The PDK used here is ASAP7 with modified .lib files: the timing, capacitance and power values were changed, while the .lef, .gds and wire RC files are unchanged. All results below are for the modified .lib, and differ from what the original PDK gives.

$ cat config.mk
export PLATFORM = asap7
export DESIGN_NAME = brightness_evaluator_flat
export DESIGN_NICKNAME = d
export VERILOG_FILES = /design/src/rtl/lights_pkg.sv /design/src/rtl/brightness_evaluator_if.sv /design/src/rtl/brightness_lane.sv /design/src/rtl/brightness_evaluator.sv /design/src/flat_wrapper.sv
export SDC_FILE = /design/constraint.sdc
export NUM_CORES = 1
export LEC_CHECK = 0
export BUFFER_PORTS_ARGS = -buffer_cell BUFx4_ASAP7_75t_R
export CORE_AREA = 1.2 1.2 41 29.3
export CORNER = WC
export CTS_CLUSTER_DIAMETER = 30
export DETAILED_ROUTE_END_ITERATION = 10
export DIE_AREA = 0 0 42.2 30.5
export GPL_TIMING_DRIVEN = 1
export PLACE_DENSITY = 0.57
export SLEW_MARGIN = 15
export SYNTH_ARGS = -nofsm -noshare
export SYNTH_HDL_FRONTEND = slang
export SYNTH_HIERARCHICAL = 1
export SYNTH_MINIMUM_KEEP_SIZE = 0
export SYNTH_SLANG_ARGS = --single-unit
export WC_NLDM_LIB_FILES = /design/modified/asap7sc7p5t_AO_RVT_SS_nldm_211120.lib /design/modified/asap7sc7p5t_INVBUF_RVT_SS_nldm_220122.lib /design/modified/asap7sc7p5t_OA_RVT_SS_nldm_211120.lib /design/modified/asap7sc7p5t_SIMPLE_RVT_SS_nldm_211120.lib /design/modified/asap7sc7p5t_SEQ_RVT_SS_nldm_220123.lib
$ cat constraint.sdc
# times in ps, capacitances in fF
create_clock -name clk -period 850 [get_ports clk]
set_input_delay 255 -clock clk [delete_from_list [all_inputs] [get_ports clk]]
set_output_delay 255 -clock clk [all_outputs]
set_load 1 [all_outputs]
$ cat src/rtl/lights_pkg.sv
// Shared types for the lights instruction stream: opcodes, coordinates,
// the packed instruction word and the evaluator FSM states.
package lights_pkg;

    typedef enum logic [1:0] {
        OP_OFF    = 2'd0,
        OP_ON     = 2'd1,
        OP_TOGGLE = 2'd2,
        OP_RSVD   = 2'd3
    } op_t;

    localparam int COORD_WIDTH = 10;

    typedef logic [COORD_WIDTH-1:0] coord_t;

    typedef struct packed {
        op_t    op;
        coord_t x0;
        coord_t y0;
        coord_t x1;
        coord_t y1;
    } instr_t;

    localparam int INSTRUCTION_WIDTH = $bits(instr_t);

    typedef enum logic [1:0] {
        ST_PASS  = 2'd0,
        ST_ACCUM = 2'd1,
        ST_DONE  = 2'd2
    } state_t;

    // Inclusive rectangle test; an inverted rectangle (x0>x1 or y0>y1) never hits.
    function automatic logic in_rect(input coord_t x, input coord_t y, input instr_t i);
        return (x >= i.x0) && (x <= i.x1) && (y >= i.y0) && (y <= i.y1);
    endfunction

endpackage

$ cat src/rtl/brightness_evaluator_if.sv
// Instruction stream from the replay buffer: ready/valid with an end-of-list marker.
interface brightness_evaluator_if
    import lights_pkg::*;
();
    logic                         instr_valid;
    logic                         instr_ready;
    logic                         instr_last;
    logic [INSTRUCTION_WIDTH-1:0] instr_data;

    modport master (output instr_valid, output instr_last, output instr_data, input instr_ready);
    modport slave  (input instr_valid, input instr_last, input instr_data, output instr_ready);
endinterface

$ cat src/rtl/brightness_lane.sv
// One light's brightness counter: rectangle hit test, op apply with floor/saturation, clear.
module brightness_lane
    import lights_pkg::*;
#(
    parameter int BRIGHT_WIDTH = 16
) (
    input  logic                    clk,
    input  logic                    reset_n,
    input  coord_t                  x,
    input  coord_t                  y,
    input  logic                    apply,
    input  logic                    clear,
    input  instr_t                  instr,
    output logic [BRIGHT_WIDTH-1:0] bright
);

    localparam logic [BRIGHT_WIDTH-1:0] MAX_B = '1;

    logic hit;

    // Hit decode for this lane's coordinate.
    always_comb begin
        hit = in_rect(x, y, instr);
    end

    // Counter update; clear (slice fold) wins over a concurrent apply.
    always_ff @(posedge clk) begin
        if (!reset_n) begin
            bright <= '0;
        end else if (clear) begin
            bright <= '0;
        end else if (apply && hit) begin
            case (instr.op)
                OP_OFF:    if (bright != '0) bright <= bright - BRIGHT_WIDTH'(1);
                OP_ON:     if (bright != MAX_B) bright <= bright + BRIGHT_WIDTH'(1);
                OP_TOGGLE: begin
                    if (bright >= MAX_B - BRIGHT_WIDTH'(1)) bright <= MAX_B;
                    else                                    bright <= bright + BRIGHT_WIDTH'(2);
                end
                default:   bright <= bright;
            endcase
        end
    end

endmodule

$ cat src/rtl/brightness_evaluator.sv
// Reader end of the instruction replay buffer. Replays the full list once per
// slice of LANES lights, then folds the slice into the running total.
module brightness_evaluator
    import lights_pkg::*;
#(
    parameter int GRID_SIZE    = 1000,
    parameter int LANES        = 8,
    parameter int BRIGHT_WIDTH = 16,
    parameter int TOTAL_WIDTH  = 32
) (
    input  logic                   clk,
    input  logic                   reset_n,
    brightness_evaluator_if.slave  instr,
    output logic                   done,
    output logic [TOTAL_WIDTH-1:0] total_brightness
);

    if (GRID_SIZE % LANES != 0) begin : g_bad_cfg
        $error("brightness_evaluator: GRID_SIZE must be a multiple of LANES");
    end

    localparam coord_t X_LAST = coord_t'(GRID_SIZE - LANES);
    localparam coord_t Y_LAST = coord_t'(GRID_SIZE - 1);

    state_t                  state;
    logic                    ready_q;
    coord_t                  x_base;
    coord_t                  y;
    logic                    accept;
    logic                    clear;
    instr_t                  beat;
    logic [BRIGHT_WIDTH-1:0] lane_bright [LANES];
    logic [TOTAL_WIDTH-1:0]  lane_sum;

    assign instr.instr_ready = ready_q;
    assign beat   = instr_t'(instr.instr_data);
    assign accept = instr.instr_valid && ready_q;
    assign clear  = (state == ST_ACCUM);

    for (genvar i = 0; i < LANES; i++) begin : g_lane
        brightness_lane #(.BRIGHT_WIDTH(BRIGHT_WIDTH)) u_lane (
            .clk     (clk),
            .reset_n (reset_n),
            .x       (x_base + coord_t'(i)),
            .y       (y),
            .apply   (accept),
            .clear   (clear),
            .instr   (beat),
            .bright  (lane_bright[i])
        );
    end

    // Slice sum across all lanes.
    always_comb begin
        lane_sum = '0;
        for (int i = 0; i < LANES; i++) begin
            lane_sum = lane_sum + TOTAL_WIDTH'(lane_bright[i]);
        end
    end

    // Sequencer: replay pass, one-cycle fold, then park in DONE until reset.
    always_ff @(posedge clk) begin
        if (!reset_n) begin
            state            <= ST_PASS;
            ready_q          <= 1'b0;
            done             <= 1'b0;
            total_brightness <= '0;
            x_base           <= '0;
            y                <= '0;
        end else begin
            case (state)
                ST_PASS: begin
                    if (accept && instr.instr_last) begin
                        state   <= ST_ACCUM;
                        ready_q <= 1'b0;
                    end else begin
                        ready_q <= 1'b1;
                    end
                end
                ST_ACCUM: begin
                    total_brightness <= total_brightness + lane_sum;
                    if (x_base == X_LAST) begin
                        x_base <= '0;
                        y      <= y + coord_t'(1);
                    end else begin
                        x_base <= x_base + coord_t'(LANES);
                    end
                    if (x_base == X_LAST && y == Y_LAST) begin
                        state   <= ST_DONE;
                        done    <= 1'b1;
                        ready_q <= 1'b0;
                    end else begin
                        state   <= ST_PASS;
                        ready_q <= 1'b1;
                    end
                end
                ST_DONE: begin
                    ready_q <= 1'b0;
                    done    <= 1'b1;
                end
                default: begin
                    state   <= ST_PASS;
                    ready_q <= 1'b0;
                end
            endcase
        end
    end

endmodule

$ cat src/flat_wrapper.sv
// flat-port wrapper written by rule: the top's interface ports become plain ports
module brightness_evaluator_flat import lights_pkg::*;
#(
    parameter int GRID_SIZE    = 1000,
    parameter int LANES        = 8,
    parameter int BRIGHT_WIDTH = 16,
    parameter int TOTAL_WIDTH  = 32
)
  (clk, reset_n, done, total_brightness, instr_instr_valid, instr_instr_last, instr_instr_data, instr_instr_ready);
  brightness_evaluator_if instr_i ();
  input  logic clk;
  input  logic reset_n;
  output logic done;
  output logic [TOTAL_WIDTH-1:0] total_brightness;
  input wire logic [$bits(instr_i.instr_valid)-1:0] instr_instr_valid;
  input wire logic [$bits(instr_i.instr_last)-1:0] instr_instr_last;
  input wire logic [$bits(instr_i.instr_data)-1:0] instr_instr_data;
  output wire logic [$bits(instr_i.instr_ready)-1:0] instr_instr_ready;
  assign instr_i.instr_valid = instr_instr_valid;
  assign instr_i.instr_last = instr_instr_last;
  assign instr_i.instr_data = instr_instr_data;
  assign instr_instr_ready = instr_i.instr_ready;
  brightness_evaluator #(.GRID_SIZE(GRID_SIZE), .LANES(LANES), .BRIGHT_WIDTH(BRIGHT_WIDTH), .TOTAL_WIDTH(TOTAL_WIDTH)) u_core (.clk(clk), .reset_n(reset_n), .instr(instr_i), .done(done), .total_brightness(total_brightness));
endmodule
$ cat asap7_excerpts/config.mk
# Some lines of asap7/config.mk
# The design's config.mk overrides what is set with ?=.
export DONT_USE_CELLS          = *x1p*_ASAP7* *xp*_ASAP7*
export DONT_USE_CELLS          += SDF* ICG*
export MIN_ROUTING_LAYER       ?= M2
export MIN_CLK_ROUTING_LAYER   ?= M4
export MAX_ROUTING_LAYER       ?= M7
$ cat asap7_excerpts/tech.lef
# Some lines of asap7/lef/asap7_tech_1x_201209.lef
LAYER M2
  TYPE ROUTING ;
  DIRECTION HORIZONTAL ;
  WIDTH 0.018 ;
  PITCH 0.045 0.036 ;
END M2
LAYER M3
  TYPE ROUTING ;
  DIRECTION VERTICAL ;
  PITCH 0.036 ;
  WIDTH 0.018 ;
END M3
LAYER M4
  TYPE ROUTING ;
  DIRECTION HORIZONTAL ;
  PITCH 0.048 ;
  WIDTH 0.024 ;
END M4
LAYER M5
  TYPE ROUTING ;
  DIRECTION VERTICAL ;
  PITCH 0.048 ;
  WIDTH 0.024 ;
END M5
LAYER M6
  TYPE ROUTING ;
  DIRECTION HORIZONTAL ;
  PITCH 0.064 ;
  WIDTH 0.032 ;
END M6
LAYER M7
  TYPE ROUTING ;
  DIRECTION VERTICAL ;
  PITCH 0.064 ;
  WIDTH 0.032 ;
  TYPE ROUTING ;
  DIRECTION VERTICAL ;
END M7
# Some lines of asap7/lef/asap7sc7p5t_28_R_1x_220121a.lef
SITE asap7sc7p5t
  CLASS CORE ;
  SIZE 0.054 BY 0.270 ;
END asap7sc7p5t
$ cat asap7_excerpts/setRC.tcl
# Some lines of asap7/setRC.tcl
# Resistance in kohm and capacitance in fF, per um of wire. Final timing uses extracted values instead.
set_layer_rc -layer M2 -resistance 4.62311E-02 -capacitance 1.84542E-01
set_layer_rc -layer M3 -resistance 3.63251E-02 -capacitance 1.53955E-01
set_layer_rc -layer M4 -resistance 2.03083E-02 -capacitance 1.89434E-01
set_layer_rc -layer M5 -resistance 1.93005E-02 -capacitance 1.71593E-01
set_layer_rc -layer M6 -resistance 1.18619E-02 -capacitance 1.76146E-01
set_layer_rc -layer M7 -resistance 1.25311E-02 -capacitance 1.47030E-01
set_wire_rc -signal -resistance 3.23151E-02 -capacitance 1.73323E-01
set_wire_rc -clock -resistance 5.13971E-02 -capacitance 1.44549E-01
$ cat asap7_excerpts/modified/cells.lib
/* modified .lib: these are not the original PDK's values */
/* An excerpt, not the whole library; the values are the modified ones that the flow read. Cells:
   for some kinds of gate, the type with the most instances after synthesis of run 1. Some cells of
   the worst setup path after synthesis of run 1 are included. Delay tables are given for some arcs
   of that path, cut to the rows and columns near its slews and loads. Where several tables fit an
   arc's edges, the slowest sets its delay; tables that set no delay on this path are left out. The
   other tables are samples, cut to their first index points. Units and nominal conditions, the same
   in each file, are given once. Other cells, attributes and tables are omitted. */
/* /design/modified/asap7sc7p5t_AO_RVT_SS_nldm_211120.lib (modified) */
library (asap7sc7p5t_AO_RVT_SS_nldm_211120) {
  delay_model : table_lookup;
  capacitive_load_unit (1,ff);
  leakage_power_unit : "1pW";
  time_unit : "1ps";
  voltage_unit : "1V";
  nom_voltage : 0.63;
  lu_table_template (delay_template_7x7_x1) {
    variable_1 : input_net_transition;
    variable_2 : total_output_net_capacitance;
  }
  cell (AO21x1_ASAP7_75t_R) {
    area : 0.08748;
    leakage_power () {
      value : 638.228;
    }
    pin (Y) {
      direction : output;
      function : "(A1 * A2) + (B)";
      max_capacitance : 46.08;
      timing () {
        related_pin : "A1";
        timing_sense : positive_unate;
        timing_type : combinational;
        cell_rise (delay_template_7x7_x1) {
          index_1 ("5, 10, 20");
          index_2 ("0.72, 1.44, 2.88");
          values ( \
            "13.0011, 15.7677, 20.8647", \
            "13.6664, 16.4346, 21.5309", \
            "14.9532, 17.7033, 22.8013" \
          );
        }
      }
    }
    pin (A1) {
      direction : input;
      capacitance : 0.39617;
    }
    pin (A2) {
      direction : input;
      capacitance : 0.406754;
    }
    pin (B) {
      direction : input;
      capacitance : 0.407439;
    }
  }
}
/* /design/modified/asap7sc7p5t_INVBUF_RVT_SS_nldm_220122.lib (modified) */
library (asap7sc7p5t_INVBUF_RVT_SS_nldm_211120) {
  lu_table_template (delay_template_7x7_x1) {
    variable_1 : input_net_transition;
    variable_2 : total_output_net_capacitance;
  }
  power_lut_template (power_template_7x7_x1) {
    variable_1 : input_transition_time;
    variable_2 : total_output_net_capacitance;
  }
  cell (BUFx2_ASAP7_75t_R) {
    area : 0.0729;
    leakage_power () {
      value : 1471;
    }
    pin (Y) {
      direction : output;
      function : "A";
      max_capacitance : 92.16;
      timing () {
        related_pin : "A";
        timing_sense : positive_unate;
        timing_type : combinational;
        cell_rise (delay_template_7x7_x1) {
          index_1 ("10, 20, 40");
          index_2 ("1.44, 2.88, 5.76");
          values ( \
            "15.7825, 18.9754, 24.7121", \
            "17.9382, 21.1022, 26.9039", \
            "22.0212, 25.1975, 31.0046" \
          );
        }
      }
    }
    pin (A) {
      direction : input;
      capacitance : 0.410265;
    }
  }
  cell (INVx1_ASAP7_75t_R) {
    area : 0.04374;
    leakage_power () {
      value : 480.867;
    }
    pin (Y) {
      direction : output;
      function : "!A";
      max_capacitance : 46.08;
      timing () {
        related_pin : "A";
        timing_sense : negative_unate;
        timing_type : combinational;
        cell_fall (delay_template_7x7_x1) {
          index_1 ("20, 40");
          index_2 ("0.72, 1.44, 2.88");
          values ( \
            "11.5895, 15.019, 21.1051", \
            "15.6277, 20.4741, 27.7741" \
          );
        }
      }
      internal_power () {
        related_pin : "A";
        rise_power (power_template_7x7_x1) {
          index_1 ("5, 10");
          index_2 ("0.72, 1.44");
          values ( \
            "0.0699912, 0.0710717", \
            "0.0679904, 0.0695305" \
          );
        }
      }
    }
    pin (A) {
      direction : input;
      capacitance : 0.561403;
    }
  }
}
/* /design/modified/asap7sc7p5t_OA_RVT_SS_nldm_211120.lib (modified) */
library (asap7sc7p5t_OA_RVT_SS_nldm_211120) {
  lu_table_template (delay_template_7x7_x1) {
    variable_1 : input_net_transition;
    variable_2 : total_output_net_capacitance;
  }
  cell (OA211x2_ASAP7_75t_R) {
    area : 0.11664;
    leakage_power () {
      value : 1167.25;
    }
    pin (Y) {
      direction : output;
      function : "(A1 * B * C) + (A2 * B * C)";
      max_capacitance : 92.16;
    }
    pin (A1) {
      direction : input;
      capacitance : 0.362014;
    }
    pin (A2) {
      direction : input;
      capacitance : 0.385122;
    }
    pin (B) {
      direction : input;
      capacitance : 0.291954;
    }
    pin (C) {
      direction : input;
      capacitance : 0.300125;
    }
  }
  cell (OA21x2_ASAP7_75t_R) {
    area : 0.10206;
    pin (Y) {
      direction : output;
      function : "(A1 * B) + (A2 * B)";
      max_capacitance : 92.16;
      timing () {
        related_pin : "A1";
        timing_sense : positive_unate;
        timing_type : combinational;
        cell_fall (delay_template_7x7_x1) {
          index_1 ("10, 20");
          index_2 ("1.44, 2.88");
          values ( \
            "33.0816, 37.7382", \
            "35.1012, 39.7717" \
          );
        }
      }
    }
    pin (A1) {
      direction : input;
      capacitance : 0.410404;
    }
    pin (A2) {
      direction : input;
      capacitance : 0.434339;
    }
    pin (B) {
      direction : input;
      capacitance : 0.425286;
    }
  }
}
/* /design/modified/asap7sc7p5t_SIMPLE_RVT_SS_nldm_211120.lib (modified) */
library (asap7sc7p5t_SIMPLE_RVT_SS_nldm_211120) {
  lu_table_template (delay_template_7x7_x1) {
    variable_1 : input_net_transition;
    variable_2 : total_output_net_capacitance;
  }
  power_lut_template (power_template_7x7_x1) {
    variable_1 : input_transition_time;
    variable_2 : total_output_net_capacitance;
  }
  cell (AND2x2_ASAP7_75t_R) {
    area : 0.08748;
    leakage_power () {
      value : 1061.48;
    }
    pin (Y) {
      direction : output;
      function : "(A * B)";
      max_capacitance : 92.16;
    }
    pin (A) {
      direction : input;
      capacitance : 0.384847;
    }
    pin (B) {
      direction : input;
      capacitance : 0.421734;
    }
  }
  cell (AND3x1_ASAP7_75t_R) {
    area : 0.08748;
    pin (Y) {
      direction : output;
      function : "(A * B * C)";
      max_capacitance : 46.08;
      timing () {
        related_pin : "C";
        timing_sense : positive_unate;
        timing_type : combinational;
        cell_rise (delay_template_7x7_x1) {
          index_1 ("10, 20");
          index_2 ("0.72, 1.44");
          values ( \
            "33.9649, 39.6264", \
            "35.9601, 41.5954" \
          );
        }
      }
    }
    pin (A) {
      direction : input;
      capacitance : 0.471854;
    }
    pin (B) {
      direction : input;
      capacitance : 0.439574;
    }
    pin (C) {
      direction : input;
      capacitance : 0.438895;
    }
  }
  cell (FAx1_ASAP7_75t_R) {
    area : 0.20412;
    leakage_power () {
      value : 1724.44;
    }
    pin (CON) {
      direction : output;
      function : "(!A * !B) + (!A * !CI) + (!B * !CI)";
      max_capacitance : 46.08;
    }
    pin (SN) {
      direction : output;
      function : "(A * B * !CI) + (A * !B * CI) + (!A * B * CI) + (!A * !B * !CI)";
      max_capacitance : 46.08;
      timing () {
        related_pin : "CON";
        timing_sense : negative_unate;
        timing_type : combinational_fall;
        when : "(A * B * !CI)";
        cell_fall (delay_template_7x7_x1) {
          index_1 ("40, 80");
          index_2 ("0.72, 1.44");
          values ( \
            "18.9771, 23.8241", \
            "25.3082, 32.0064" \
          );
        }
      }
    }
    pin (A) {
      direction : input;
      capacitance : 1.41239;
    }
    pin (B) {
      direction : input;
      capacitance : 1.54541;
    }
    pin (CI) {
      direction : input;
      capacitance : 1.17272;
    }
  }
  cell (NAND2x1_ASAP7_75t_R) {
    area : 0.08748;
    leakage_power () {
      value : 805.721;
    }
    pin (Y) {
      direction : output;
      function : "(!A) + (!B)";
      max_capacitance : 46.08;
      timing () {
        related_pin : "A";
        timing_sense : negative_unate;
        timing_type : combinational;
        cell_rise (delay_template_7x7_x1) {
          index_1 ("5, 10, 20");
          index_2 ("0.72, 1.44");
          values ( \
            "12.2279, 16.1052", \
            "13.5711, 17.4817", \
            "16.461, 20.3478" \
          );
        }
      }
    }
    pin (A) {
      direction : input;
      capacitance : 0.73067;
    }
    pin (B) {
      direction : input;
      capacitance : 0.730311;
    }
  }
  cell (NOR2x1_ASAP7_75t_R) {
    area : 0.08748;
    leakage_power () {
      value : 622.164;
    }
    pin (Y) {
      direction : output;
      function : "(!A * !B)";
      max_capacitance : 46.08;
      timing () {
        related_pin : "B";
        timing_sense : negative_unate;
        timing_type : combinational;
        cell_rise (delay_template_7x7_x1) {
          index_1 ("20, 40, 80, 160");
          index_2 ("0.72, 1.44");
          values ( \
            "9.24773, 11.8984", \
            "11.4762, 15.0427", \
            "14.2331, 18.9239", \
            "17.3029, 23.7017" \
          );
        }
      }
    }
    pin (A) {
      direction : input;
      capacitance : 0.789772;
    }
    pin (B) {
      direction : input;
      capacitance : 0.802749;
    }
  }
  cell (OR3x1_ASAP7_75t_R) {
    area : 0.08748;
    leakage_power () {
      value : 937.357;
    }
    pin (Y) {
      direction : output;
      function : "(A) + (B) + (C)";
      max_capacitance : 46.08;
      timing () {
        related_pin : "C";
        timing_sense : positive_unate;
        timing_type : combinational;
        cell_fall (delay_template_7x7_x1) {
          index_1 ("10, 20");
          index_2 ("0.72, 1.44");
          values ( \
            "37.1979, 41.8427", \
            "38.8834, 43.5211" \
          );
        }
      }
    }
    pin (A) {
      direction : input;
      capacitance : 0.483278;
    }
    pin (B) {
      direction : input;
      capacitance : 0.449595;
    }
    pin (C) {
      direction : input;
      capacitance : 0.450053;
    }
  }
  cell (TIEHIx1_ASAP7_75t_R) {
    area : 0.04374;
    leakage_power () {
      value : 0.84639;
    }
    pin (H) {
      direction : output;
      function : "1";
    }
  }
  cell (XNOR2x1_ASAP7_75t_R) {
    area : 0.17496;
    pin (Y) {
      direction : output;
      function : "(A * B) + (!A * !B)";
      max_capacitance : 46.08;
      timing () {
        related_pin : "B";
        timing_sense : positive_unate;
        timing_type : combinational;
        when : "A";
        cell_fall (delay_template_7x7_x1) {
          index_1 ("10, 20");
          index_2 ("0.72, 1.44");
          values ( \
            "20.5408, 23.3582", \
            "23.2567, 26.077" \
          );
        }
      }
    }
    pin (A) {
      direction : input;
      capacitance : 1.10055;
    }
    pin (B) {
      direction : input;
      capacitance : 1.10752;
    }
  }
  cell (XNOR2x2_ASAP7_75t_R) {
    area : 0.16038;
    leakage_power () {
      value : 1738.38;
    }
    pin (Y) {
      direction : output;
      function : "(A * B) + (!A * !B)";
      max_capacitance : 92.16;
      internal_power () {
        related_pin : "B";
        when : "!A";
        rise_power (power_template_7x7_x1) {
          index_1 ("5, 10");
          index_2 ("1.44, 2.88");
          values ( \
            "0.22393, 0.227125", \
            "0.221881, 0.225008" \
          );
        }
      }
    }
    pin (A) {
      direction : input;
      capacitance : 0.712731;
    }
    pin (B) {
      direction : input;
      capacitance : 0.678445;
    }
  }
}
/* /design/modified/asap7sc7p5t_SEQ_RVT_SS_nldm_220123.lib (modified) */
library (asap7sc7p5t_SEQ_RVT_SS_nldm_220123) {
  lu_table_template (delay_template_7x7) {
    variable_1 : input_net_transition;
    variable_2 : total_output_net_capacitance;
  }
  power_lut_template (passive_power_template_7x1) {
    variable_1 : input_transition_time;
  }
  cell (DFFHQNx1_ASAP7_75t_R) {
    area : 0.2916;
    leakage_power () {
      value : 2172.29;
    }
    pin (QN) {
      direction : output;
      function : "IQN";
      max_capacitance : 46.08;
      timing () {
        related_pin : "CLK";
        timing_sense : non_unate;
        timing_type : rising_edge;
        cell_fall (delay_template_7x7) {
          index_1 ("5, 10");
          index_2 ("1.44, 2.88");
          values ( \
            "42.4883, 49.6812", \
            "43.4831, 50.6831" \
          );
        }
      }
    }
    pin (CLK) {
      direction : input;
      capacitance : 0.41984;
      internal_power () {
        when : "(!D * !QN)";
        fall_power (passive_power_template_7x1) {
          index_1 ("5, 10, 20");
          values ( \
            "0.419711, 0.417755, 0.413945" \
          );
        }
      }
    }
    pin (D) {
      direction : input;
      capacitance : 0.493242;
    }
    ff (IQN,IQNN) {
      clocked_on : "CLK";
      next_state : "!D";
    }
  }
}
# results with the modified .lib
## After elaboration in Yosys (flattened, before gate mapping)

Cells that the tools add are included.

| storage, ports and cells | value |
|---|---|
| register bits after elaboration | 184 |
| input bits | 46 |
| output and inout bits | 34 |

| operators by class | value |
|---|---|
| $add $sub $neg | 41 |
| magnitude comparators | 26 |
| equal/unequal tests | 32 |
| multiplexer cells | 41 |
| bitwise operators | 2 |
| reductions and logical operators | 59 |

Operators by type and width:

| operator | count |
|---|---|
| 16-bit 2-to-1 mux | 24 |
| 16-bit one-hot mux with 3 select lines | 8 |
| 32-bit by 16-bit adder with 32-bit output | 6 |
| 16-bit by 1-bit adder with 16-bit output (second input constant) | 8 |
| 16-bit by 2-bit adder with 16-bit output (second input constant) | 8 |
| 16-bit >= comparator (second input constant) | 8 |
| 16-bit inequality test (second input constant) | 8 |
| 16-bit nonzero test | 8 |
| 16-bit by 1-bit subtractor with 16-bit output (second input constant) | 8 |
| 10-bit >= comparator | 9 |
| 10-bit <= comparator | 9 |
| 10-bit by 3-bit adder with 10-bit output (second input constant) | 4 |
| 1-bit logical AND | 35 |
| 2-bit inequality test (second input constant) | 17 |
| 32-bit adder | 1 |
| 4-bit AND reduction | 8 |
| 10-bit by 1-bit adder with 10-bit output (second input constant) | 2 |
| 10-bit by 2-bit adder with 10-bit output (second input constant) | 2 |
| 10-bit equality test (second input constant) | 2 |
| 16-bit by 16-bit adder with 17-bit output | 1 |
| 10-bit by 4-bit adder with 10-bit output (second input constant) | 1 |
| 10-bit 2-to-1 mux | 1 |
| 2-bit one-hot mux with 3 select lines | 1 |
| 2-bit AND reduction | 3 |
| other kinds (11) | 19 |

## Logic depth before layout (Yosys ltp)

Gate-level depths: netlist of run 1.

| logic depth | value |
|---|---|
| depth after elaboration | 8 |
| mapped depth | 22 |

## By module

The synthesis of run 1 kept the hierarchy.

By module, submodules not included:

| module | times used | cells each | area an instance (um^2) | sequential area each (um^2) |
|---|---|---|---|---|
| brightness_lane (u_core.g_lane[0].u_lane ...) | 7 | 404 | 44.221 | 4.666 |
| brightness_evaluator | 1 | 735 | 86.168 | 15.455 |
| brightness_lane (u_core.g_lane[7].u_lane) | 1 | 401 | 45.125 | 4.666 |

## Worst setup path before layout of run 1

OpenSTA, ideal clock, no wires.

| timing | value |
|---|---|
| kind | register to register |
| from | register u_core.g_lane[1].u_lane.bright[2] |
| to | register u_core.total_brightness[16] |
| setup time | 3.9 ps |
| arrival time | 766.9 ps |
| required time | 846.1 ps |
| setup slack | 79.3 ps |
| stages on the path, launching flop included | 23 |
| cell sequence | DFFHQNx1 > BUFx2 > INVx1 > INVx1 > FAx1 > FAx1 > INVx1 > FAx1 > INVx1 > FAx1 > NOR2x1 > AND3x1 > BUFx2 > FAx1 > MAJx2 > MAJx2 > OA21x2 > OA221x2 > OR3x1 > OA21x2 > XNOR2x1 > OA211x2 > BUFx6f |

| on the way | value |
|---|---|
| longest elaborated chain between the ends | 8 |

Ends and longest elaborated chain:

| what | RTL line | source |
|---|---|---|
| from (decl) | brightness_lane.sv:14 | `output logic [BRIGHT_WIDTH-1:0] bright` |
| from (signal assigned) | brightness_lane.sv:34 | `OP_OFF: if (bright != '0) bright <= bright - BRIGHT_WIDTH'(1);` |
| from (signal assigned) | brightness_lane.sv:35 | `OP_ON: if (bright != MAX_B) bright <= bright + BRIGHT_WIDTH'(1);` |
| from (signal assigned) | brightness_lane.sv:38 | `else bright <= bright + BRIGHT_WIDTH'(2);` |
| 16-bit by 16-bit adder with 17-bit output | brightness_evaluator.sv:57 | `lane_sum = lane_sum + TOTAL_WIDTH'(lane_bright[i]);` |
| 32-bit by 16-bit adder with 32-bit output (6 in a row) | brightness_evaluator.sv:57 |  |
| 32-bit adder | brightness_evaluator.sv:81 | `total_brightness <= total_brightness + lane_sum;` |
| to (signal assigned) | brightness_evaluator.sv:81 |  |
| to (decl) | brightness_evaluator.sv:15 | `output logic [TOTAL_WIDTH-1:0] total_brightness` |

Every way passes these cells.
A chain may end at the register's enable or synchronous reset.

## Worst setup path in the final report of run 1

| timing | value |
|---|---|
| from | register u_core.g_lane[0].u_lane.bright[2] |
| to | register u_core.total_brightness[16] |

| on the way | value |
|---|---|
| longest elaborated chain between the ends | 8 |

Ends and longest elaborated chain:

| what | RTL line |
|---|---|
| from (decl) | brightness_lane.sv:14 |
| from (signal assigned) | brightness_lane.sv:34 |
| from (signal assigned) | brightness_lane.sv:35 |
| from (signal assigned) | brightness_lane.sv:38 |
| 16-bit by 16-bit adder with 17-bit output | brightness_evaluator.sv:57 |
| 32-bit by 16-bit adder with 32-bit output (6 in a row) | brightness_evaluator.sv:57 |
| 32-bit adder | brightness_evaluator.sv:81 |

Every way passes these cells.

## Cells and area after synthesis of run 1, for the excerpt's cell types

Instances and area:

| cell | count | area (um^2) |
|---|---|---|
| INVx1 | 709 | 31.012 |
| XNOR2x2 | 344 | 55.171 |
| BUFx2 | 282 | 20.558 |
| NAND2x1 | 218 | 19.071 |
| AND2x2 | 184 | 16.096 |
| DFFHQNx1 | 181 | 52.780 |
| AO21x1 | 178 | 15.571 |
| OR3x1 | 168 | 14.697 |
| OA211x2 | 163 | 19.012 |
| OA21x2 | 155 | 15.819 |
| AND3x1 | 124 | 10.848 |
| FAx1 | 119 | 24.290 |
| NOR2x1 | 62 | 5.424 |
| XNOR2x1 | 2 | 0.350 |
| TIEHIx1 | 1 | 0.044 |
| types not in the excerpt (31) | 1074 | 140.099 |
| all cells | 3964 | 440.841 |

## Slew, load and delay along the worst setup path after synthesis of run 1

OpenSTA, ideal clock, no wires.

| start of the path | value |
|---|---|
| kind | register to register |
| clock arrival at the launching flip-flop | 0.0 ps |

Arc by arc:

| cell | arc | transitions | input transition (ps) | output load (fF) | arc delay (ps) |
|---|---|---|---|---|---|
| DFFHQNx1 | CLK to QN | rise to fall | 0.0 | 1.97 | 44.1 |
| BUFx2 | A to Y | fall to fall | 25.1 | 4.69 | 26.6 |
| INVx1 | A to Y | fall to rise | 18.3 | 1.26 | 15.9 |
| INVx1 | A to Y | rise to fall | 20.4 | 1.55 | 15.6 |
| FAx1 | B to CON | fall to rise | 17.4 | 1.41 | 34.6 |
| FAx1 | CON to SN | rise to fall | 57.0 | 1.17 | 25.2 |
| FAx1 | CI to SN | fall to fall | 39.8 | 0.56 | 48.2 |
| INVx1 | A to Y | fall to rise | 32.8 | 1.41 | 21.0 |
| FAx1 | A to SN | rise to fall | 25.3 | 0.56 | 46.3 |
| INVx1 | A to Y | fall to rise | 33.3 | 1.54 | 22.0 |
| FAx1 | B to SN | rise to fall | 26.9 | 1.51 | 69.2 |
| NOR2x1 | B to Y | fall to rise | 47.1 | 1.16 | 14.3 |
| AND3x1 | C to Y | rise to rise | 18.3 | 0.41 | 33.2 |
| BUFx2 | A to Y | rise to rise | 17.7 | 1.57 | 17.7 |
| FAx1 | CI to CON | rise to fall | 10.6 | 1.55 | 23.2 |
| MAJx2 | B to Y | fall to fall | 39.9 | 0.74 | 40.1 |
| MAJx2 | C to Y | fall to fall | 13.3 | 1.02 | 33.2 |
| OA21x2 | A1 to Y | fall to fall | 14.3 | 2.69 | 38.0 |
| OA221x2 | A1 to Y | fall to fall | 21.2 | 0.45 | 46.9 |
| OR3x1 | C to Y | fall to fall | 14.5 | 1.02 | 39.9 |
| OA21x2 | A1 to Y | fall to fall | 18.4 | 1.11 | 33.7 |
| XNOR2x1 | B to Y | fall to fall | 14.3 | 0.38 | 20.4 |
| OA211x2 | A2 to Y | fall to fall | 11.1 | 0.91 | 42.2 |
| BUFx6f | A to Y | fall to fall | 19.2 | 0.49 | 15.4 |

| at the end point | value |
|---|---|
| arrival time | 766.9 ps |
| required time | 846.1 ps |
| setup slack | 79.3 ps |

# results with the modified .lib
==> results of run 1 <==
final cells by class:
cell class	instances	share of cell area
Timing Repair Buffer	186	0.0385
Multi-Input combinational cell	2772	0.736
Tie cell	73	0.00703
Clock buffer	20	0.0132
Inverter	709	0.0684
Clock inverter	12	0.00469
Sequential cell	181	0.116
Tap cell	258	0.0166
how the worst max path moves through the flow:
stage / start / end / slack (ps) / depth (start not counted)
floorplan: u_core/g_lane[1].u_lane/bright[2] / u_core/total_brightness[16] / 79 / 22
global placement: u_core/g_lane[3].u_lane/bright[4] / u_core/total_brightness[16] / 63 / 14
detailed placement: u_core/g_lane[7].u_lane/bright[3] / u_core/total_brightness[16] / 62 / 16
CTS: u_core/g_lane[7].u_lane/bright[3] / u_core/total_brightness[16] / 56 / 16
global route: u_core/g_lane[3].u_lane/bright[4] / u_core/total_brightness[16] / 15 / 14
finish: u_core/g_lane[0].u_lane/bright[2] / u_core/total_brightness[16] / 56 / 19
sequential cells by signal, indices dropped and copies added, names as in the netlist:
| signal | flops |
|---|---|
| u_core/g_lane.u_lane/bright | 128 |
| u_core/instr.instr_ready | 1 |
| u_core/done | 1 |
| u_core/y | 10 |
| u_core/total_brightness | 32 |
| u_core/x_base | 7 |
| u_core/state | 2 |
worst reg2reg max path: stages (launching register included):
cell,delay [ps]
DFFHQNx1,44
INVx1,24
INVx1,19
FAx1,64
FAx1,59
INVx1,26
FAx1,48
INVx1,23
FAx1,81
NOR2x1,18
AND3x1,45
FAx1,32
MAJx2,42
MAJx2,34
OA21x2,41
OA221x2,49
OR3x1,41
OA21x2,34
XNOR2x1,21
OA211x2,41
cells in the final DEF (no fill, tap or decap), types with 78 or more instances in the layout:
cell type / synthesis / layout
OR2x2: 96 / 96
BUFx3: 7 / 106
AND3x1: 124 / 124
OA21x2: 155 / 155
AO21x1: 178 / 178
BUFx4: 0 / 79
OR3x1: 168 / 168
AO32x1: 86 / 86
DFFHQNx1: 181 / 181
FAx1: 119 / 119
NAND2x1: 218 / 218
MAJx2: 90 / 90
AOI21x1: 78 / 78
INVx1: 709 / 704
XNOR2x2: 344 / 344
AND2x2: 184 / 184
OA211x2: 163 / 163
OAI21x1: 106 / 106
OR4x1: 118 / 118
per-stage QoR:
step | cells | hold slack, ps
after floorplan | 4035 | 49.6
after global placement | 4179 | 53.1
after detailed placement | 4179 | 52.5
after CTS | 4211 | 53.1
after global routing | 4211 | 58.0
final | 4211 | 53.1
metal layers:
layer / GRT usage / part of all wire / vias to the layer above / routed length [um]
M6: 0.000330 / 0.00025 / 2 / 3
M2: 0.292 / 0.44 / 20155 / 5220
M4: 0.0252 / 0.11 / 148 / 1280
M5: 0.0192 / 0.020 / 2 / 240
M3: 0.186 / 0.43 / 2279 / 5080
M7: 0.000823 / 0.00084 / - / 10
M1: - / - / 13309 / -
power groups by stage:
stage	Clock (W)	Combinational (W)	Sequential, W
CTS	0.000175	0.000115	0.000189
finish	0.000174	0.000116	0.000189
detailed placement	0	0.000115	0.000193
floorplan	0	0.0000853	0.000193
global placement	0	0.000115	0.000193
global route	0.000182	0.000122	0.000189
cell families after synthesis:
group	Yosys count
other	2
AOI/OAI and AO/OA	1072
adders and majority gates	209
DFF	181
buffers and inverters	1009
and+or+nand+nor	1119
xor gates and xnor gates	372
==> flow_summary_export.csv, run 1 <==
group,metric,value,unit
routing,wl_per_cell,2.81,um
synthesis,synthSimpleGateAreaFrac,0.236,
synthesis,synth_cell_types,46,
cells_and_area,drive_gt1_frac,0.352,
synthesis,synth-seq-cells,181,
worst_setup_path,r2r_cells,19,
clocking,cts_buffers,17,
pwr,powerDensity,1050,nW/um^2
timing,fmax,1.26,GHz
cells_and_area,layout.nets,4105,
clocking,cts.repair.resized,0,
synthesis,synth_warnings,41,
clocking,cts_setup_buffers,0,
synthesis,syn_inst,3964,
synthesis,async_flop_share,0,
synthesis,syn_avg_cell_area,0.111,sq um
placement,place_area,446,sq um
worst_setup_path,cp_max_fo,4,
placement,dpl_worst_slack,61.7,ps
global_route,grt_max_degree,47,
run_status,status,"complete, no violations",
floorplanning,die_w,42.2,um
synthesis,yosysSeqAreaShare,0.120,
global_route,grt_util_all_layers,0.107,
clocking,cts.sinks,181,
worst_setup_path,cp_cell_sequence,"INVx1, INVx1, FAx1, FAx1, INVx1, FAx1, INVx1, FAx1, NOR2x1, AND3x1, FAx1, MAJx2, MAJx2, OA21x2, OA221x2, OR3x1, OA21x2, XNOR2x1, OA211x2",
placement,io_buffers,79,
cells_and_area,seqCellArea,52.8,sq um
timing,finalSetupViolations,0,
timing,fin_setup_tns,0,ps
timing,fin_ws,56.0,ps
pwr,combPwrFrac,0.242,
pwr,p_sw,0.000160,W
pwr,p_sw_frac,0.335,
floorplanning,die_area,1290,sq um
synthesis,synth_top_area_frac,0.125,
synthesis,synthFlopType,"DFFHQNx1",
routing,wl,11800,um
floorplanning,core,1110,sq um
placement,gp_congestion,0.610,
pwr,p_leak,3550,nW
min_path,holdCritPathClass,"reg -> reg",
worst_setup_path,crit_type,"reg -> reg",
worst_setup_path,cp_data_required_time,908,ps
floorplanning,initial_utilization,0.399,
timing,period_needed,794,ps
worst_setup_path,worstSetupEndpointType,"register",
cells_and_area,fin_util,0.411,
worst_setup_path,critPathBufInv,4,
synthesis,syn-cell-area,441,sq um
synthesis,synthXorXnorAreaFrac,0.135,
worst_setup_path,crit_arrival,852,ps
timing,relSlewSlack,0.317,
cells_and_area,areaGrowthSynthToFinish,3.07,%
clocking,clkTransAtPathRegs,14,ps
pwr,clkPwrFrac,0.363,
clocking,cts_tree,"done",
worst_setup_path,startpoint_type,"register",
worst_setup_path,critPathMaxStageDelay,81,ps
flow_run,max_cap_viol_count,0,
synthesis,yosysMostFrequentCell,"INVx1",
routing,viasPerCell,8.52,
clocking,hold_buffers,0,
floorplanning,die_h,30.5,um
clocking,clockRootBuffer,"BUFx8",
timing,hold_violations,0,
routing,drt_iter0_markers,1107,
synthesis,yosys-top-cells-count,"INVx1, XNOR2x2, BUFx2",
routing,vias,35895,
global_route,gr-total-overflow,0,
synthesis,ys_top_cells_by_area,"XNOR2x2, DFFHQNx1, INVx1, FAx1, BUFx2",
cells_and_area,multi_input_area,334,sq um
worst_setup_path,r2r_start,"u_core/g_lane[0].u_lane/bright[2]",
floorplanning,num_io_pins,80,
routing,remaining_drc_errors,0,
routing,drtAntennaViolNets,0,
clocking,h-tree-depth,4,
min_path,min_to,"u_core/done",
pwr,p_int,0.000314,W
worst_setup_path,crit_top_cell,"FAx1",
clocking,clk_latency,67,ps
worst_setup_path,critPathTopFamily,"adder cells",
timing,clock-skew-final,7.02,ps
worst_setup_path,regToRegSetupSlack,56,ps
synthesis,synth_area_leader_cell,"XNOR2x2",
synthesis,synth_comb_area_leader,"compound AO/OA/AOI/OAI gates",
pwr,ir_drop,0.00132,V
timing,rsz0062_at_grt,"no",
min_path,hold_path_depth,2,
synthesis,synth_adder_area_share,0.0819,
global_route,grt_first_pass_wirelength,17500,um
cells_and_area,fill_cells,5721,
pwr,finalPower,0.000478,W
routing,drt_first_pass_iters,5,
global_route,grt_pass1_vias,29527,
synthesis,synth_compound_area_frac,0.305,
min_path,min-delay-start,"u_core/done",
cells_and_area,num_antenna_cells,0,
cells_and_area,stdcell_area,454,sq um
timing,min_period_over_period,0.934,
placement,dp_hpwl,8950,um
timing,slew_violations,0,
pwr,pwr-share-seq,0.395,
worst_setup_path,timing.rr.end,"u_core/total_brightness[16]",
timing,worst_slew_pin_slew,219,ps
worst_setup_path,cp_slowest_cell,"FAx1",
floorplanning,placementRows,103,
clocking,clock_path_buffers,2,
(Power assumes the default switching activity.)
==> run 2, diff against run 1 <==
- ABC_AREA: unset -> 1
- CORE_AREA: 1.2 1.2 41 29.3 -> 1.2 1.2 46.9 33.4
- DIE_AREA: 0 0 42.2 30.5 -> 0 0 48.1 34.6
- REMOVE_ABC_BUFFERS: unset -> 1
- SLEW_MARGIN: 15 -> 10
# results with the modified .lib
==> flow_summary_export.csv, run 2 <==
group,metric,value,unit
clocking,clkTransAtPathRegs,12,ps
pwr,p_leak,4030,nW
clocking,cts_setup_buffers,0,
global_route,grt_pass1_vias,36513,
cells_and_area,areaGrowthSynthToFinish,1.61,%
placement,io_buffers,79,
clocking,cts.sinks,181,
synthesis,ys_top_cells_by_area,"NOR2x1, AOI21x1, NAND2x1, DFFHQNx1, INVx1",
cells_and_area,num_antenna_cells,0,
worst_setup_path,crit_top_cell,"FAx1",
cells_and_area,top_regs,"u_core/g_lane.u_lane/bright (128), u_core/total_brightness (32), u_core/y (10)",
cells_and_area,largest_reg_flops,128,
worst_setup_path,cp_slowest_cell,"FAx1",
pwr,finalPower,0.000576,W
routing,remaining_drc_errors,0,
synthesis,syn_avg_cell_area,0.107,sq um
floorplanning,initial_utilization,0.399,
clocking,h-tree-depth,4,
synthesis,synth_top_area_frac,0.143,
timing,rsz0062_at_grt,"no",
routing,drtAntennaViolNets,0,
worst_setup_path,worstSetupEndpointType,"register",
global_route,grt_first_pass_wirelength,21200,um
timing,clock-skew-final,8.95,ps
floorplanning,num_io_pins,80,
synthesis,yosys-top-cells-count,"INVx1, NOR2x1, AOI21x1",
synthesis,yosysMostFrequentCell,"INVx1",
cells_and_area,fill_cells,7577,
routing,vias,42260,
timing,period_needed,715,ps
placement,place_area,580,sq um
worst_setup_path,cp_max_fo,7,
global_route,grt_max_degree,54,
worst_setup_path,critPathMaxStageDelay,127,ps
clocking,cts.repair.resized,0,
global_route,gr-total-overflow,0,
timing,relSlewSlack,0.188,
worst_setup_path,cp_data_required_time,898,ps
timing,hold_violations,0,
synthesis,syn_inst,5437,
timing,fin_setup_tns,0,ps
cells_and_area,final_common_cell,"INVx1",
synthesis,yosysSeqAreaShare,0.0911,
cells_and_area,layout.nets,5575,
timing,timing.hold.ws,39.0,ps
worst_setup_path,cp_cell_sequence,"INVx2, FAx1, FAx1, FAx1, INVx1, FAx1, XNOR2x2, NOR2x1, NAND2x1, OAI21x1, AOI21x1, AND2x2, OA21x2",
placement,gp_congestion,0.607,
worst_setup_path,critPathTopFamily,"adder cells",
clocking,hold_buffers,0,
worst_setup_path,critPathBufInv,2,
timing,fmax,1.40,GHz
run_status,status,"complete, no violations",
floorplanning,core,1450,sq um
clocking,cts_tree,"done",
floorplanning,die_h,34.6,um
global_route,grt_util_all_layers,0.101,
routing,viasPerCell,7.39,
routing,wl_per_cell,2.49,um
floorplanning,die_area,1660,sq um
cells_and_area,stdcell_area,589,sq um
timing,finalSetupViolations,0,
flow_run,max_cap_viol_count,0,
timing,min_period_over_period,0.841,
clocking,clk_latency,58,ps
routing,wl,14200,um
pwr,powerDensity,978,nW/um^2
floorplanning,die_w,48.1,um
synthesis,synth-seq-cells,181,
synthesis,async_flop_share,0,
cells_and_area,drive_gt1_frac,0.196,
worst_setup_path,crit_type,"reg -> reg",
clocking,cts_buffers,17,
cells_and_area,final_cell_mix,"INVx1, NOR2x1, AOI21x1",
clocking,clock_path_buffers,2,
worst_setup_path,startpoint_type,"register",
synthesis,synthFlopType,"DFFHQNx1",
routing,drt_iter0_markers,713,
routing,drt_first_pass_iters,5,
synthesis,synth_area_leader_cell,"NOR2x1",
clocking,clockRootBuffer,"BUFx16f",
cells_and_area,largest-register,"u_core/g_lane.u_lane/bright",
placement,dp_hpwl,11400,um
min_path,holdCritPathClass,"reg -> reg",
worst_setup_path,crit_arrival,763,ps
pwr,ir_drop,0.00137,V
timing,worst_slew_pin_slew,260,ps
timing,slew_violations,0,
synthesis,synth_cell_types,52,
synthesis,syn-cell-area,580,sq um
floorplanning,placementRows,118,
synthesis,synth_warnings,41,
run 2: cell count changes after synthesis, sizes merged, moves of 155 or more:
cell / change
NOR2: +1000
INV: +529
NAND2: +420
AOI21: +580
OR3: -158
XNOR2: -326
OA211: -155
XOR2: +277
run 2: stage by stage:
step / cells / util / setup slack [ps]
final: 5719 / 0.405 / 135
after global routing: 5719 / 0.405 / 130
after CTS: 5719 / 0.405 / 151
after detailed placement: 5687 / 0.399 / 159
after global placement: 5687 / 0.399 / 148
after floorplan: 5292 / - / 246
run 2: per-layer routing:
layer / routed length, um / track usage / vias up
M7: 0 / 0 / -
M6: 1 / 0 / 0
M5: 162 / 0.0124 / 2
M4: 1520 / 0.0285 / 113
M3: 5920 / 0.172 / 2031
M2: 6620 / 0.284 / 23724
M1: - / - / 16390
run 2: kinds of logic (layout without fill, tap and decap cells):
| group | Yosys count | after routing | synth area share |
|---|---|---|---|
| flip-flops | 181 | 181 | 0.0911 |
| buffers and inverters | 1439 | 1369 | 0.139 |
| adder cells (fa/ha/maj) | 146 | 146 | 0.0480 |
| XOR/XNOR | 323 | 323 | 0.0900 |
| other | 2 | 58 | 0.000151 |
| AND/OR/NAND/NOR | 2015 | 2015 | 0.349 |
| AO/OA/AOI/OAI | 1331 | 1331 | 0.282 |
run 2: final cells by class:
cell class / instances / area (sq um) / share of cell area
tie: 58 / 2.54 / 0.00431
tap: 296 / 8.63 / 0.0147
clock inverter: 14 / 1.87 / 0.00317
multi-input combinational: 3815 / 446 / 0.757
timing repair buffer: 99 / 9.81 / 0.0167
clock buffer: 18 / 7.58 / 0.0129
inverter: 1238 / 59.8 / 0.101
sequential: 181 / 52.8 / 0.0896
run 2: worst reg2reg max path, stage by stage (launching register included):
cell and delay (ps):
DFFHQNx1 62, INVx2 36, FAx1 108, FAx1 128, FAx1 71, INVx1 24, FAx1 85, XNOR2x2 55
NOR2x1 14, NAND2x1 12, OAI21x1 30, AOI21x1 19, AND2x2 32, OA21x2 31
run 2: worst paths after layout:
path	start	to	slack [ps]	depth (start not counted)
worst max register to register	u_core/g_lane[5].u_lane/bright[5]	u_core/total_brightness[13]	135	13
worst max-delay path	u_core/g_lane[5].u_lane/bright[5]	u_core/total_brightness[13]	135	13
worst min register to register	u_core/total_brightness[3]	u_core/total_brightness[3]	39	1
worst min-delay path	u_core/total_brightness[3]	u_core/total_brightness[3]	39	1
run 2: power breakdown:
part	internal, W	leakage, nW	switching, W
Clock	0.000108	150	0.0000962
Combinational	0.0000574	3560	0.000119
Sequential	0.000190	314	0.00000102
Total	0.000356	4030	0.000217
